--- src/rtl/rr_byte_arbiter.sv ---
// Four-channel round-robin byte arbiter with a one-entry registered output slot.
// A new grant may be issued in the same cycle that the held byte drains, so throughput is one byte per cycle.
module rr_byte_arbiter (
   input  logic       clk,
   input  logic       rst,
   input  logic [3:0] req,
   input  logic [7:0] a,
   input  logic [7:0] b,
   input  logic [7:0] c,
   input  logic [7:0] d,
   output logic [1:0] select,
   output logic [3:0] ack,
   output logic [7:0] out_data,
   output logic       out_valid,
   input  logic       out_ready,
   output logic [7:0] xfer_cnt
);

   typedef enum logic {IDLE = 1'b0, HOLD = 1'b1} state_t;

   state_t     state_q;
   logic [1:0] ptr_q;
   logic [1:0] select_q;
   logic [7:0] out_data_q;
   logic       out_valid_q;
   logic [7:0] xfer_cnt_q;
   logic [7:0] xfer_cnt_d;

   logic [1:0] winner_s;
   logic       found_s;
   logic [1:0] probe_s;
   logic [7:0] win_byte_s;
   logic       xfer_s;
   logic       grant_s;

   // Rotating-priority search starting at the pointer
   always_comb begin
      winner_s = ptr_q;
      found_s  = 1'b0;
      probe_s  = ptr_q;
      for (int k = 0; k < 4; k++) begin
         probe_s = ptr_q + 2'(k);
         if (!found_s && req[probe_s]) begin
            winner_s = probe_s;
            found_s  = 1'b1;
         end else begin
            found_s  = found_s;
         end
      end
   end

   always_comb begin
      case (winner_s)
         2'd0:    win_byte_s = a;
         2'd1:    win_byte_s = b;
         2'd2:    win_byte_s = c;
         2'd3:    win_byte_s = d;
         default: win_byte_s = 8'h00;
      endcase
   end

   assign xfer_s     = out_valid_q & out_ready;
   assign grant_s    = ~rst & (|req) & ((state_q == IDLE) | xfer_s);
   assign xfer_cnt_d = xfer_cnt_q + 8'd1;

   always_comb begin
      ack = 4'b0000;
      if (grant_s) begin
         ack[winner_s] = 1'b1;
      end else begin
         ack = 4'b0000;
      end
   end

   // Reset discards a held byte without counting it
   always_ff @(posedge clk) begin
      if (rst) begin
         state_q     <= IDLE;
         ptr_q       <= 2'd0;
         select_q    <= 2'b00;
         out_data_q  <= 8'h00;
         out_valid_q <= 1'b0;
         xfer_cnt_q  <= 8'h00;
      end else begin
         if (xfer_s) begin
            xfer_cnt_q <= xfer_cnt_d;
         end else begin
            xfer_cnt_q <= xfer_cnt_q;
         end
         case (state_q)
            IDLE: begin
               if (grant_s) begin
                  out_data_q  <= win_byte_s;
                  select_q    <= winner_s;
                  out_valid_q <= 1'b1;
                  ptr_q       <= winner_s + 2'd1;
                  state_q     <= HOLD;
               end else begin
                  state_q     <= IDLE;
               end
            end
            HOLD: begin
               if (grant_s) begin
                  out_data_q  <= win_byte_s;
                  select_q    <= winner_s;
                  out_valid_q <= 1'b1;
                  ptr_q       <= winner_s + 2'd1;
                  state_q     <= HOLD;
               end else if (xfer_s) begin
                  out_valid_q <= 1'b0;
                  state_q     <= IDLE;
               end else begin
                  state_q     <= HOLD;
               end
            end
            default: begin
               state_q     <= IDLE;
               out_valid_q <= 1'b0;
            end
         endcase
      end
   end

   assign select    = select_q;
   assign out_data  = out_data_q;
   assign out_valid = out_valid_q;
   assign xfer_cnt  = xfer_cnt_q;

endmodule
--- config.mk ---
export PLATFORM = asap7
export DESIGN_NAME = rr_byte_arbiter
export DESIGN_NICKNAME = d
export VERILOG_FILES = /design/src/rtl/rr_byte_arbiter.sv
export SDC_FILE = /design/constraint.sdc
export NUM_CORES = 1
export LEC_CHECK = 0
export BUFFER_PORTS_ARGS = -buffer_cell BUFx2_ASAP7_75t_R
export CORE_MARGIN = 2
export CORE_UTILIZATION = 46
export CORNER = BC
export CTS_BUF_LIST = BUFx8_ASAP7_75t_R
export CTS_CLUSTER_SIZE = 30
export DETAILED_ROUTE_END_ITERATION = 8
export GPL_ROUTABILITY_DRIVEN = 0
export PLACE_DENSITY = 0.8
export SETUP_SLACK_MARGIN = 15.0
export SLEW_MARGIN = 10
export SYNTH_ARGS = -nofsm -noshare
export SYNTH_HDL_FRONTEND = slang
export SYNTH_SLANG_ARGS = --single-unit
--- constraint.sdc ---
# times in ps, capacitances in fF
create_clock -name clk -period 190 [get_ports clk]
set_input_delay 28.5 -clock clk [delete_from_list [all_inputs] [get_ports clk]]
set_output_delay 28.5 -clock clk [all_outputs]
set_load 2 [all_outputs]
## Yosys cells after proc, flatten, opt, wreduce, memory -nomap -nowiden

Cells that the tools add are included.

| cells by class | value |
|---|---|
| $lt $le $gt $ge | 6 |
| bitwise logic cells | 6 |
| equal/unequal tests | 5 |
| multiplexer cells | 29 |
| reduce and logical (&&, ||, !) cells | 10 |
| $add $sub $neg | 5 |

Operator list:

| operator | count |
|---|---|
| one-hot mux 8 bit (4 select lines) | 1 |
| less-than comparator 2 x 3 -> 1 bit (second input constant) | 5 |
| 2-to-1 mux 1 bit | 14 |
| 2-to-1 mux 2 bit | 5 |
| adder 8 x 1 -> 8 bit (second input constant) | 1 |
| binary-select mux 1 bit (select 2 bit) | 4 |
| 2-to-1 mux 8 bit | 1 |
| adder 2 x 1 -> 2 bit (second input constant) | 2 |
| adder 2 bit (second input constant) | 2 |
| equality test 2 bit (second input constant) | 2 |
| logical AND 1 bit | 4 |
| 2-to-1 mux 4 bit | 1 |
| one-hot mux 1 bit (2 select lines) | 2 |
| OR reduction 4 bit | 1 |
| bitwise AND 1 bit | 3 |
| logical NOT 1 bit | 3 |
| != test 3 x 1 -> 1 bit (second input constant) | 1 |
| demux 1 bit (select 2 bit) | 1 |
| equality test 2 x 1 -> 1 bit (second input constant) | 1 |
| >= comparator 2 x 1 -> 1 bit (second input constant) | 1 |
| logical NOT 2 bit | 1 |
| != test 2 bit (second input constant) | 1 |
| NOT 1 bit | 2 |
| AND reduction 2 bit | 1 |
| bitwise OR 1 bit | 1 |

| storage, ports and cells | value |
|---|---|
| register bits | 22 |
| output and inout bits | 23 |
| logic and storage cells | 67 |
| input port bits | 39 |

## Logic depth before layout (Yosys ltp)

Gate-level depths: netlist of run 1.

| logic depth | value |
|---|---|
| word-level depth | 17 |
| gate-level depth with buffers | 8 |
| mapped depth without buffers | 6 |

## Worst setup path after synthesis of run 1

No wires, ideal clock.

| path | value |
|---|---|
| path kind | register -> output |
| start | register ptr_q[1] |
| end | output port ack[2] |
| data required time | 161.5 ps |
| arrival | 176.3 ps |
| path buffers | 2 |
| cell stages (with the launch flop) | 7 |
| setup slack | -14.8 ps |
| cell sequence | DFFHQNx1 -> BUFx6f -> OR3x1 -> OA211x2 -> AOI21x1 -> BUFx3 -> AND3x1 |

| between the ends | value |
|---|---|
| word-level cells in the longest chain between the ends | 17 |
| elaborated cells on any way between the ends | 29 |
| those cells by class | add/sub (3); order compare (2); mux (17); reduce/logical (7) |

RTL lines:

| what | RTL line | source |
|---|---|---|
| start: declaration | 22 | `logic [1:0] ptr_q;` |
| start signal: assignment | 96 | `ptr_q <= winner_s + 2'd1;` |
| start signal: assignment | 107 | `ptr_q <= winner_s + 2'd1;` |
| parallel branches: the longest is 11 deep, another holds adder 2 x 1 -> 2 bit | - |  |
| 2-to-1 mux 2 bit * | 43 | `if (!found_s && req[probe_s]) begin` |
| less-than comparator 2 x 3 -> 1 bit (implied by the code) or >= comparator 2 x 1 -> 1 bit (tied branches) | 69 | `ack[winner_s] = 1'b1;` |
| logical AND 1 bit (implied by the code) | 69 |  |
| 2-to-1 mux 1 bit (implied by the code) | 69 |  |
| demux 1 bit (select 2 bit) * | 69 |  |
| 2-to-1 mux 4 bit * | 68 | `if (grant_s) begin` |
| end: declaration | 12 | `output logic [3:0] ack,` |

Mark *: on every way between the ends. The select of a mux whose other input is x is not followed.

## Worst setup path in the final report of run 1

| path | value |
|---|---|
| start | register ptr_q[1] |
| end | output port ack[1] |

The elaborated chain is that of the path after synthesis.

==> results of run 1 <==
==> metal layers <==
metal / global-route usage [%] / share of wire [%]
M5: 2.32 / 5.6
M4: 3.94 / 13
M2: 11.2 / 33
M7: 0 / 0
M6: 0 / 0
M3: 12.8 / 48
==> what timing repair did <==
item | 4_1_cts | 5_1_grt
pin swaps | 16 | 17
gates cloned | 1 | 0
setup buffers | 12 | 2
setup endpoints to repair | 14 | 16
gates resized for setup | 21 | 7
==> logic make-up after synthesis <==
family	Yosys count	share of synthesized area, %
simple gates	58	26.7
compound gates	49	28.7
buf+inv	34	9.46
xor+xnor	3	2.46
flops	22	32.8
==> metrics by stage <==
step	hold slack (ps)	cell area (um^2)	worst slack, ps
after floorplan	39.1	19.6	-14.6
final	11.7	30.2	-31.6
after global routing	12.1	30.2	-36.6
after CTS	11.2	29.6	-28.8
after global placement	40.9	26.8	-6.15
after detailed placement	40.7	26.8	-7.78
==> power groups by stage <==
stage | sequential [W] | clock [W] | combinational (W)
CTS | 0.000209 | 0.000153 | 0.000298
floorplan | 0.000212 | 0 | 0.000158
global route | 0.000209 | 0.000158 | 0.000326
finish | 0.000208 | 0.000153 | 0.000316
global placement | 0.000214 | 0 | 0.000235
detailed placement | 0.000214 | 0 | 0.000237
==> cell usage in the layout, fill, tap and decap left out, types with 3 or more instances in the layout <==
cell type | Yosys | layout
AND3x1 | 9 | 9
NOR2x1 | 5 | 5
AOI21x1 | 6 | 6
AO221x1 | 5 | 5
DFFHQNx1 | 22 | 22
OAI21x1 | 7 | 7
OR3x1 | 8 | 7
AND2x4 | 0 | 9
OA21x2 | 11 | 11
BUFx3 | 2 | 27
NAND2x1 | 14 | 14
BUFx2 | 6 | 57
BUFx6f | 1 | 11
INVx1 | 25 | 25
BUFx8 | 0 | 4
AO32x1 | 3 | 3
OA211x2 | 3 | 3
XNOR2x2 | 3 | 3
AND2x2 | 16 | 7
AO21x1 | 11 | 10
==> worst max path at each step <==
stage,endpoint,slack [ps],cells after the start
floorplan,ack[2],-15,6
global placement,ack[3],-6,7
detailed placement,ack[3],-8,7
CTS,ack[0],-29,8
global route,ack[1],-37,8
finish,ack[1],-32,8
==> area by class of cell <==
cell class / count / area, um^2 / share of cell area (%)
multi-input cells: 110 / 11.9 / 39.3
flip-flops and latches: 22 / 6.42 / 21.3
clock buffers: 4 / 0.700 / 2.32
repair buffers: 98 / 8.76 / 29.0
well taps: 46 / 1.34 / 4.44
inverters: 25 / 1.09 / 3.62
==> Yosys cell counts <==
master / instances / area share, %
INVx1: 25 / 5.6
DFFHQNx1: 22 / 33
AND2x2: 16 / 7.1
NAND2x1: 14 / 6.3
AO21x1: 11 / 4.9
OA21x2: 11 / 5.7
AND3x1: 9 / 4.0
OR3x1: 8 / 3.6
OAI21x1: 7 / 4.2
AOI21x1: 6 / 3.6
BUFx2: 6 / 2.2
AO221x1: 5 / 3.7
NOR2x1: 5 / 2.2
AO32x1: 3 / 1.8
OA211x2: 3 / 1.8
XNOR2x2: 3 / 2.5
AOI221x1: 2 / 2.1
BUFx3: 2 / 0.89
NOR2x2: 2 / 1.5
OR2x2: 2 / 0.89
OR4x1: 2 / 1.0
AOI211x1: 1 / 0.89
BUFx6f: 1 / 0.74
==> critical path, cell delays in order, from the launching register on <==
cell	delay, ps
DFFHQNx1	40
BUFx3	18
BUFx6f	13
AOI221x1	13
OAI21x1	20
BUFx6f	17
NOR2x2	9
AND2x4	14
BUFx6f	12
==> registers in the layout (all words and copies together) (netlist names) <==
name,cells
out_valid,1
ptr_q,2
select,2
state_q,1
out_data,8
xfer_cnt,8
==> impl_metrics.toml, run 1 <==
[floorplan]
core_area_um2 = 39.9
io_pins = 62
num_rows = 23
die_area_um2 = 111
fp.dieW_um = 10.5
die_h_um = 10.5
start_util_pct = 49.1

[power_and_ir_drop]
p_comb_share_pct = 46.6
p_int_w = 0.000475
p_seq_share_pct = 30.8
p_sw_w = 0.000202
power_per_cell_area_mw_per_mm2 = 22400
switching_share_pct = 29.9
power.leakage_nw = 19.9
power_w = 0.000677
pwr-share-clk_pct = 22.6
vdd_drop_max_uv = 8830

[route]
routed_wl_um = 575
viasPerCell = 6.06
wl_m4_um = 77
vias = 1848
route.m3.wl_um = 274
ant_nets = 0
wirelength_m2_um = 190
wl_per_cell_um = 1.89
drt_iter0_drc = 30
drcViolationCount = 0
firstDrtPassIters = 4

[clocking]
cts-root-buf = "BUFx8"
cts_max_path_buffers = 2
clk_pin_slew_ps = 14
numCtsBuffers = 3
htreeDepth = 1
cts_tree = "done"
cts_sinks = 22
clk_latency_ps = 35
cts-hold-fix-buffers = 0

[setup_path]
worst_setup_path_start_kind = "flip-flop"
reg2reg_from = "ptr_q[1]"
path_max_fanout = 3
endpoint_kind = "output pin"
reg2reg_slack_ps = -27
crit_type = "reg2out"
crit_path_start = "ptr_q[1]"
cp.required_ps = 162
cp.arrival_ps = 193
r2r_end = "ptr_q[1]"
reg2regPathDepth = 11

[status]
status = "finished, violations left"
violations = "setup timing"

[yosys]
ys_seq_area_share_pct = 32.8
ys_seq_elements = 22
synth_cell_types = 23
syn_area_um2 = 19.6
syn_avg_cell_area_um2 = 0.118
synth_fp_nets = 205
ys_warn_count = 1
synthCells = 166

[hold_path]
whs_path_depth = 2
hp-class = "in2reg"
hold_path_end = "state_q"
hp-start = "rst"

[sta]
setup_slack_ps = -31.6
fin_crit_sh_pct = 117
finalHoldViolations = 0
max_freq_ghz = 4.51
skew_ps = 2.35
finalSetupTns_ps = -333
period_needed_ps = 222
maxSlewHeadroom_pct = 79.5
finalSetupViolations = 13
tightestPinTransition_ps = 65.7
rsz0062_at_grt = "true"
finalMaxSlewViolations = 0

[global_routing]
grt_pass1_wl_um = 888
grt_usage_pct = 6.20
grt_start_max_net_pins = 15
grt-ovfl-total = 0
grt_pass1_vias = 1805

[layout]
final_nets = 299
fillers = 187
syn_to_final_growth_pct = 54.1
layout-drive-gt1-share_pct = 54.4
num_antenna_cells = 0
fin_cells = 305
final_core_utilization_pct = 75.6

[run]
maxCapViolCount = 0

[placement]
dp_cells = 286
dp_hpwl_um = 431
port_buffers = 61
No activity file was read; power rests on OpenSTA's default activity.
==> run 2: changes to the inputs <==
--- a/config.mk
+++ b/config.mk
@@ -10,10 +10,11 @@
 export CORE_UTILIZATION = 46
 export CORNER = BC
 export CTS_BUF_LIST = BUFx8_ASAP7_75t_R
-export CTS_CLUSTER_SIZE = 30
+export CTS_CLUSTER_SIZE = 40
 export DETAILED_ROUTE_END_ITERATION = 8
 export GPL_ROUTABILITY_DRIVEN = 0
 export PLACE_DENSITY = 0.8
+export REMOVE_ABC_BUFFERS = 1
 export SETUP_SLACK_MARGIN = 15.0
 export SLEW_MARGIN = 10
 export SYNTH_ARGS = -nofsm -noshare
==> run 2 against run 1 <==
The run still ends with setup timing unresolved. Worst setup slack lost 5.3 ps. Sequential cell count is the same. Clock power shrank 11%. Worst hold slack gained 0.27 ps. Clock-buffer cell count shrank 1. Core utilization shrank 2.5 points. Total power shrank 6.1%. Clock skew shrank 0.77 ps. Final area shrank 3.3%. Die area is the same. Largest power group unchanged.
==> impl_metrics.toml, run 2 (synthesis results as in run 1) <==
[placement]
dp_hpwl_um = 429
pre_cts_ws_ps = -7.77
placed_cell_area_um2 = 26.9
port_buffers = 61
dp_cells = 288

[floorplan]
die_area_um2 = 111
io_pins = 62
fp.dieW_um = 10.5
die_h_um = 10.5
num_rows = 23
core_area_um2 = 39.9
start_util_pct = 49.1

[route]
wl_m4_um = 74
wirelength_m2_um = 186
routed_wl_um = 523
drt_iter0_drc = 30
ant_nets = 0
viasPerCell = 5.99
vias = 1827
wl_per_cell_um = 1.71
drcViolationCount = 0
firstDrtPassIters = 3
route.m3.wl_um = 233

[setup_path]
r2r_end = "out_data[6]"
crit_type = "reg2out"
crit_path_start = "ptr_q[1]"
cp.required_ps = 162
cp.arrival_ps = 198
reg2reg_from = "ptr_q[1]"
path_max_fanout = 4
reg2reg_slack_ps = -19
endpoint_kind = "output pin"
worst_setup_path_start_kind = "flip-flop"
reg2regPathDepth = 9

[sta]
whs_ps = 12.0
period_needed_ps = 227
fin_crit_sh_pct = 119
maxSlewHeadroom_pct = 78.3
finalMaxSlewViolations = 0
finalSetupViolations = 14
setup_slack_ps = -36.9
tightestPinTransition_ps = 69.5
max_freq_ghz = 4.41
skew_ps = 1.59
finalHoldViolations = 0
rsz0062_at_grt = "true"

[layout]
mostFrequentLayoutCell = "BUFx2"
finalInstanceArea_um2 = 29.2
fin_cells = 305
fillers = 209
final_nets = 299
final_core_utilization_pct = 73.1
layout_common_cells = "57 x BUFx2, 29 x BUFx3, 25 x INVx1"
syn_to_final_growth_pct = 49.1
num_antenna_cells = 0
layout-drive-gt1-share_pct = 54.1

[status]
violations = "setup timing"
status = "finished, violations left"

[hold_path]
hp-start = "rst"
hp-class = "in2reg"
hold_path_end = "state_q"
whs_path_depth = 2

[global_routing]
grt_usage_pct = 5.56
grt_pass1_wl_um = 814
grt_pass1_vias = 1750
grt_start_max_net_pins = 15
grt-ovfl-total = 0

[clocking]
numCtsBuffers = 3
cts-hold-fix-buffers = 0
cts-root-buf = "BUFx8"
cts_sinks = 22
htreeDepth = 1
cts_tree = "done"
cts_max_path_buffers = 2
clk_pin_slew_ps = 14
clk_latency_ps = 35

[run]
maxCapViolCount = 0

[power_and_ir_drop]
vdd_drop_max_uv = 7130
power_per_cell_area_mw_per_mm2 = 21800
power.leakage_nw = 18.5
## run 2: cell types whose count changed in the layout (fill, tap and decap cells not counted)
cell and delta:
AO21x1 +1, BUFx12f -2, AND2x4 -9, BUFx8 -1, AO21x2 -1, BUFx3 +2, AND2x2 +9, INVx3 +1
## run 2: per-stage QoR
step | total power [W] | TNS, ps
global placement | 0.000457 | -37.1
CTS | 0.000615 | -212
global route | 0.000651 | -364
floorplan | 0.000356 | -292
detailed placement | 0.000459 | -59.6
finish | 0.000636 | -291
## run 2: power by group
group	switching [W]	total (W)	leakage, nW	internal [W]
Combinational	0.000126	0.000292	14.5	0.000166
Sequential	0.00000827	0.000208	3.54	0.000200
Clock	0.0000613	0.000136	0.506	0.0000746
## run 2: worst max-delay path, cell delays in order (launching register included)
cell	delay, ps
DFFHQNx1	39
OR3x1	22
OA211x2	26
AOI21x1	24
BUFx6f	19
AND3x1	17
BUFx3	14
## run 2: layout make-up
type,instances,area [um^2],share of cell area [%]
Clock buffer,3,0.525,1.80
Sequential cell,22,6.42,22.0
Inverter,25,1.09,3.75
Clock inverter,1,0.0729,0.250
Multi-Input combinational cell,110,11.3,38.8
Tap cell,46,1.34,4.60
Timing Repair Buffer,98,8.41,28.8
## run 2: how the worst max path moves through the flow
stage | to | slack [ps]
floorplan | ack[0] | -30
global placement | xfer_cnt[7] | -7
detailed placement | xfer_cnt[7] | -8
CTS | ack[2] | -37
global route | ack[3] | -41
finish | ack[2] | -37
## run 2: what timing repair did
action                     4_1_cts  5_1_grt
setup endpoints to repair       14       16
setup buffers                    8        5
pin swaps                        7       13
gates resized for setup         10        7
## run 2: layer usage
layer  track usage, %  part of all wire (%)  up-vias
M1                  -                     -      743
M2               10.4                    36      943
M3               10.9                    45      108
M4               4.30                    14       31
M5               1.69                   5.4        2
M6                  0                     0        0
M7                  0                     0        -
==> run 3: changes to the inputs <==
--- a/config.mk
+++ b/config.mk
@@ -6,6 +6,7 @@
 export NUM_CORES = 1
 export LEC_CHECK = 0
 export BUFFER_PORTS_ARGS = -buffer_cell BUFx2_ASAP7_75t_R
+export CAP_MARGIN = 20
 export CORE_MARGIN = 2
 export CORE_UTILIZATION = 46
 export CORNER = BC
@@ -13,7 +14,9 @@
 export CTS_CLUSTER_SIZE = 40
 export DETAILED_ROUTE_END_ITERATION = 8
 export GPL_ROUTABILITY_DRIVEN = 0
+export GPL_TIMING_DRIVEN = 0
 export PLACE_DENSITY = 0.8
+export RECOVER_POWER = 50
 export REMOVE_ABC_BUFFERS = 1
 export SETUP_SLACK_MARGIN = 15.0
 export SLEW_MARGIN = 10
==> run 3 against run 2 <==
The run still ends with setup timing unresolved. Core utilization shrank 0.33 points. Critical path depth grew 1. Clock-buffer cell count unchanged. Sequential power grew 2%. Total power grew 0.23%. Via count is 1.7% lower. Final area fell by 0.45%. Combinational power rose by 3%. Fmax decreased by 3.7%. Critical endpoint is now ack[1]. Largest power group unchanged.
==> impl_metrics.toml, run 3 (synthesis results as in run 1) <==
[route]
firstDrtPassIters = 3
ant_nets = 0
wl_m4_um = 88
drcViolationCount = 0
wirelength_m2_um = 195
drt_iter0_drc = 21
viasPerCell = 6.07
wl_per_cell_um = 1.86
vias = 1796
routed_wl_um = 552
route.m3.wl_um = 241

[setup_path]
endpoint_kind = "output pin"
worst_setup_path_start_kind = "flip-flop"
cp.required_ps = 162
crit_type = "reg2out"
path_max_fanout = 3
reg2reg_slack_ps = -38
cp.arrival_ps = 207

[placement]
pre_cts_ws_ps = -60.6
dp_cells = 264
port_buffers = 61
dp_hpwl_um = 374

[clocking]
clk_pin_slew_ps = 12
cts_max_path_buffers = 2
cts-root-buf = "BUFx8"
clk_latency_ps = 34
cts_sinks = 22
cts_tree = "done"
numCtsBuffers = 3
htreeDepth = 1
cts-hold-fix-buffers = 0

[sta]
finalSetupViolations = 16
period_needed_ps = 236
maxSlewHeadroom_pct = 76.3
max_freq_ghz = 4.24
fin_crit_sh_pct = 124
skew_ps = 0.974
rsz0062_at_grt = "true"
finalSetupTns_ps = -558
tightestPinTransition_ps = 75.9
setup_slack_ps = -45.7
finalHoldViolations = 0
finalMaxSlewViolations = 0

[power_and_ir_drop]
power.leakage_nw = 18.9
power_per_cell_area_mw_per_mm2 = 21900
vdd_drop_max_uv = 7890
power_w = 0.000638

[floorplan]
fp.dieW_um = 10.5
num_rows = 23
core_area_um2 = 39.9
die_area_um2 = 111
io_pins = 62
start_util_pct = 49.1
die_h_um = 10.5

[global_routing]
grt_usage_pct = 5.45
grt-ovfl-total = 0
grt_pass1_wl_um = 783
grt_start_max_net_pins = 15
grt_pass1_vias = 1630

[layout]
layout-drive-gt1-share_pct = 54.4
fin_cells = 296
syn_to_final_growth_pct = 48.4
final_nets = 291
fillers = 227
mostFrequentLayoutCell = "BUFx2"
num_antenna_cells = 0
layout_common_cells = "59 x BUFx2, 24 x INVx1, 20 x DFFHQNx1"

[hold_path]
hp-class = "in2reg"

[status]
status = "finished, violations left"
violations = "setup timing"

[run]
maxCapViolCount = 0
-- run 3: path summary, 6_finish.rpt --
check        startpoint     endpoint  depth (start not counted)
max            ptr_q[1]       ack[1]                          7
min                 rst      state_q                          2
max reg2reg    ptr_q[1]  out_data[1]                         12
min reg2reg   select[0]    select[0]                          1
-- run 3: area by class of cell --
class | count | area, um^2 | share of cell area [%]
Clock buffer | 3 | 0.525 | 1.81
Inverter | 25 | 1.12 | 3.86
Multi-Input combinational cell | 110 | 11.6 | 40.0
Sequential cell | 22 | 6.44 | 22.2
Tap cell | 46 | 1.34 | 4.62
Timing Repair Buffer | 90 | 8.00 | 27.5
-- run 3: stage by stage --
step | hold slack [ps] | utilization, % | cell area (um^2)
global route | 12.6 | 72.8 | 29.1
global placement | 41.2 | 61.7 | 24.6
finish | 13.1 | 72.8 | 29.1
detailed placement | 42.9 | 61.7 | 24.6
CTS | 12.3 | 67.9 | 27.1
floorplan | 23.2 | - | 18.8
-- run 3: power breakdown --
group | switching, W | total [W] | internal (W)
Sequential | 0.0000114 | 0.000212 | 0.000201
Clock | 0.0000535 | 0.000125 | 0.0000719
Combinational | 0.000130 | 0.000300 | 0.000170
-- run 3: routing by layer --
metal / part of all wire, % / up-vias / GRT usage (%)
M7: 0 / - / 0
M5: 4.9 / 0 / 2.10
M6: 0 / 0 / 0
M1: - / 726 / -
M2: 35 / 918 / 10.5
M4: 16 / 31 / 4.85
M3: 44 / 121 / 9.58
-- run 3: repair_timing --
item,4_1_cts,5_1_grt
endpoints found under the setup margin,17,19
pin swaps,8,20
gates resized for setup,13,19
setup buffers,18,10
endpoints found under the hold margin,0,0
gates cloned,0,1
-- run 3: worst max-delay path: stages (launching register included) --
cell	delay, ps
DFFHQNx2	47
OR3x1	23
OA211x2	26
AOI21x1	20
BUFx6f	18
NOR2x2	7
AND2x2	16
BUFx3	13
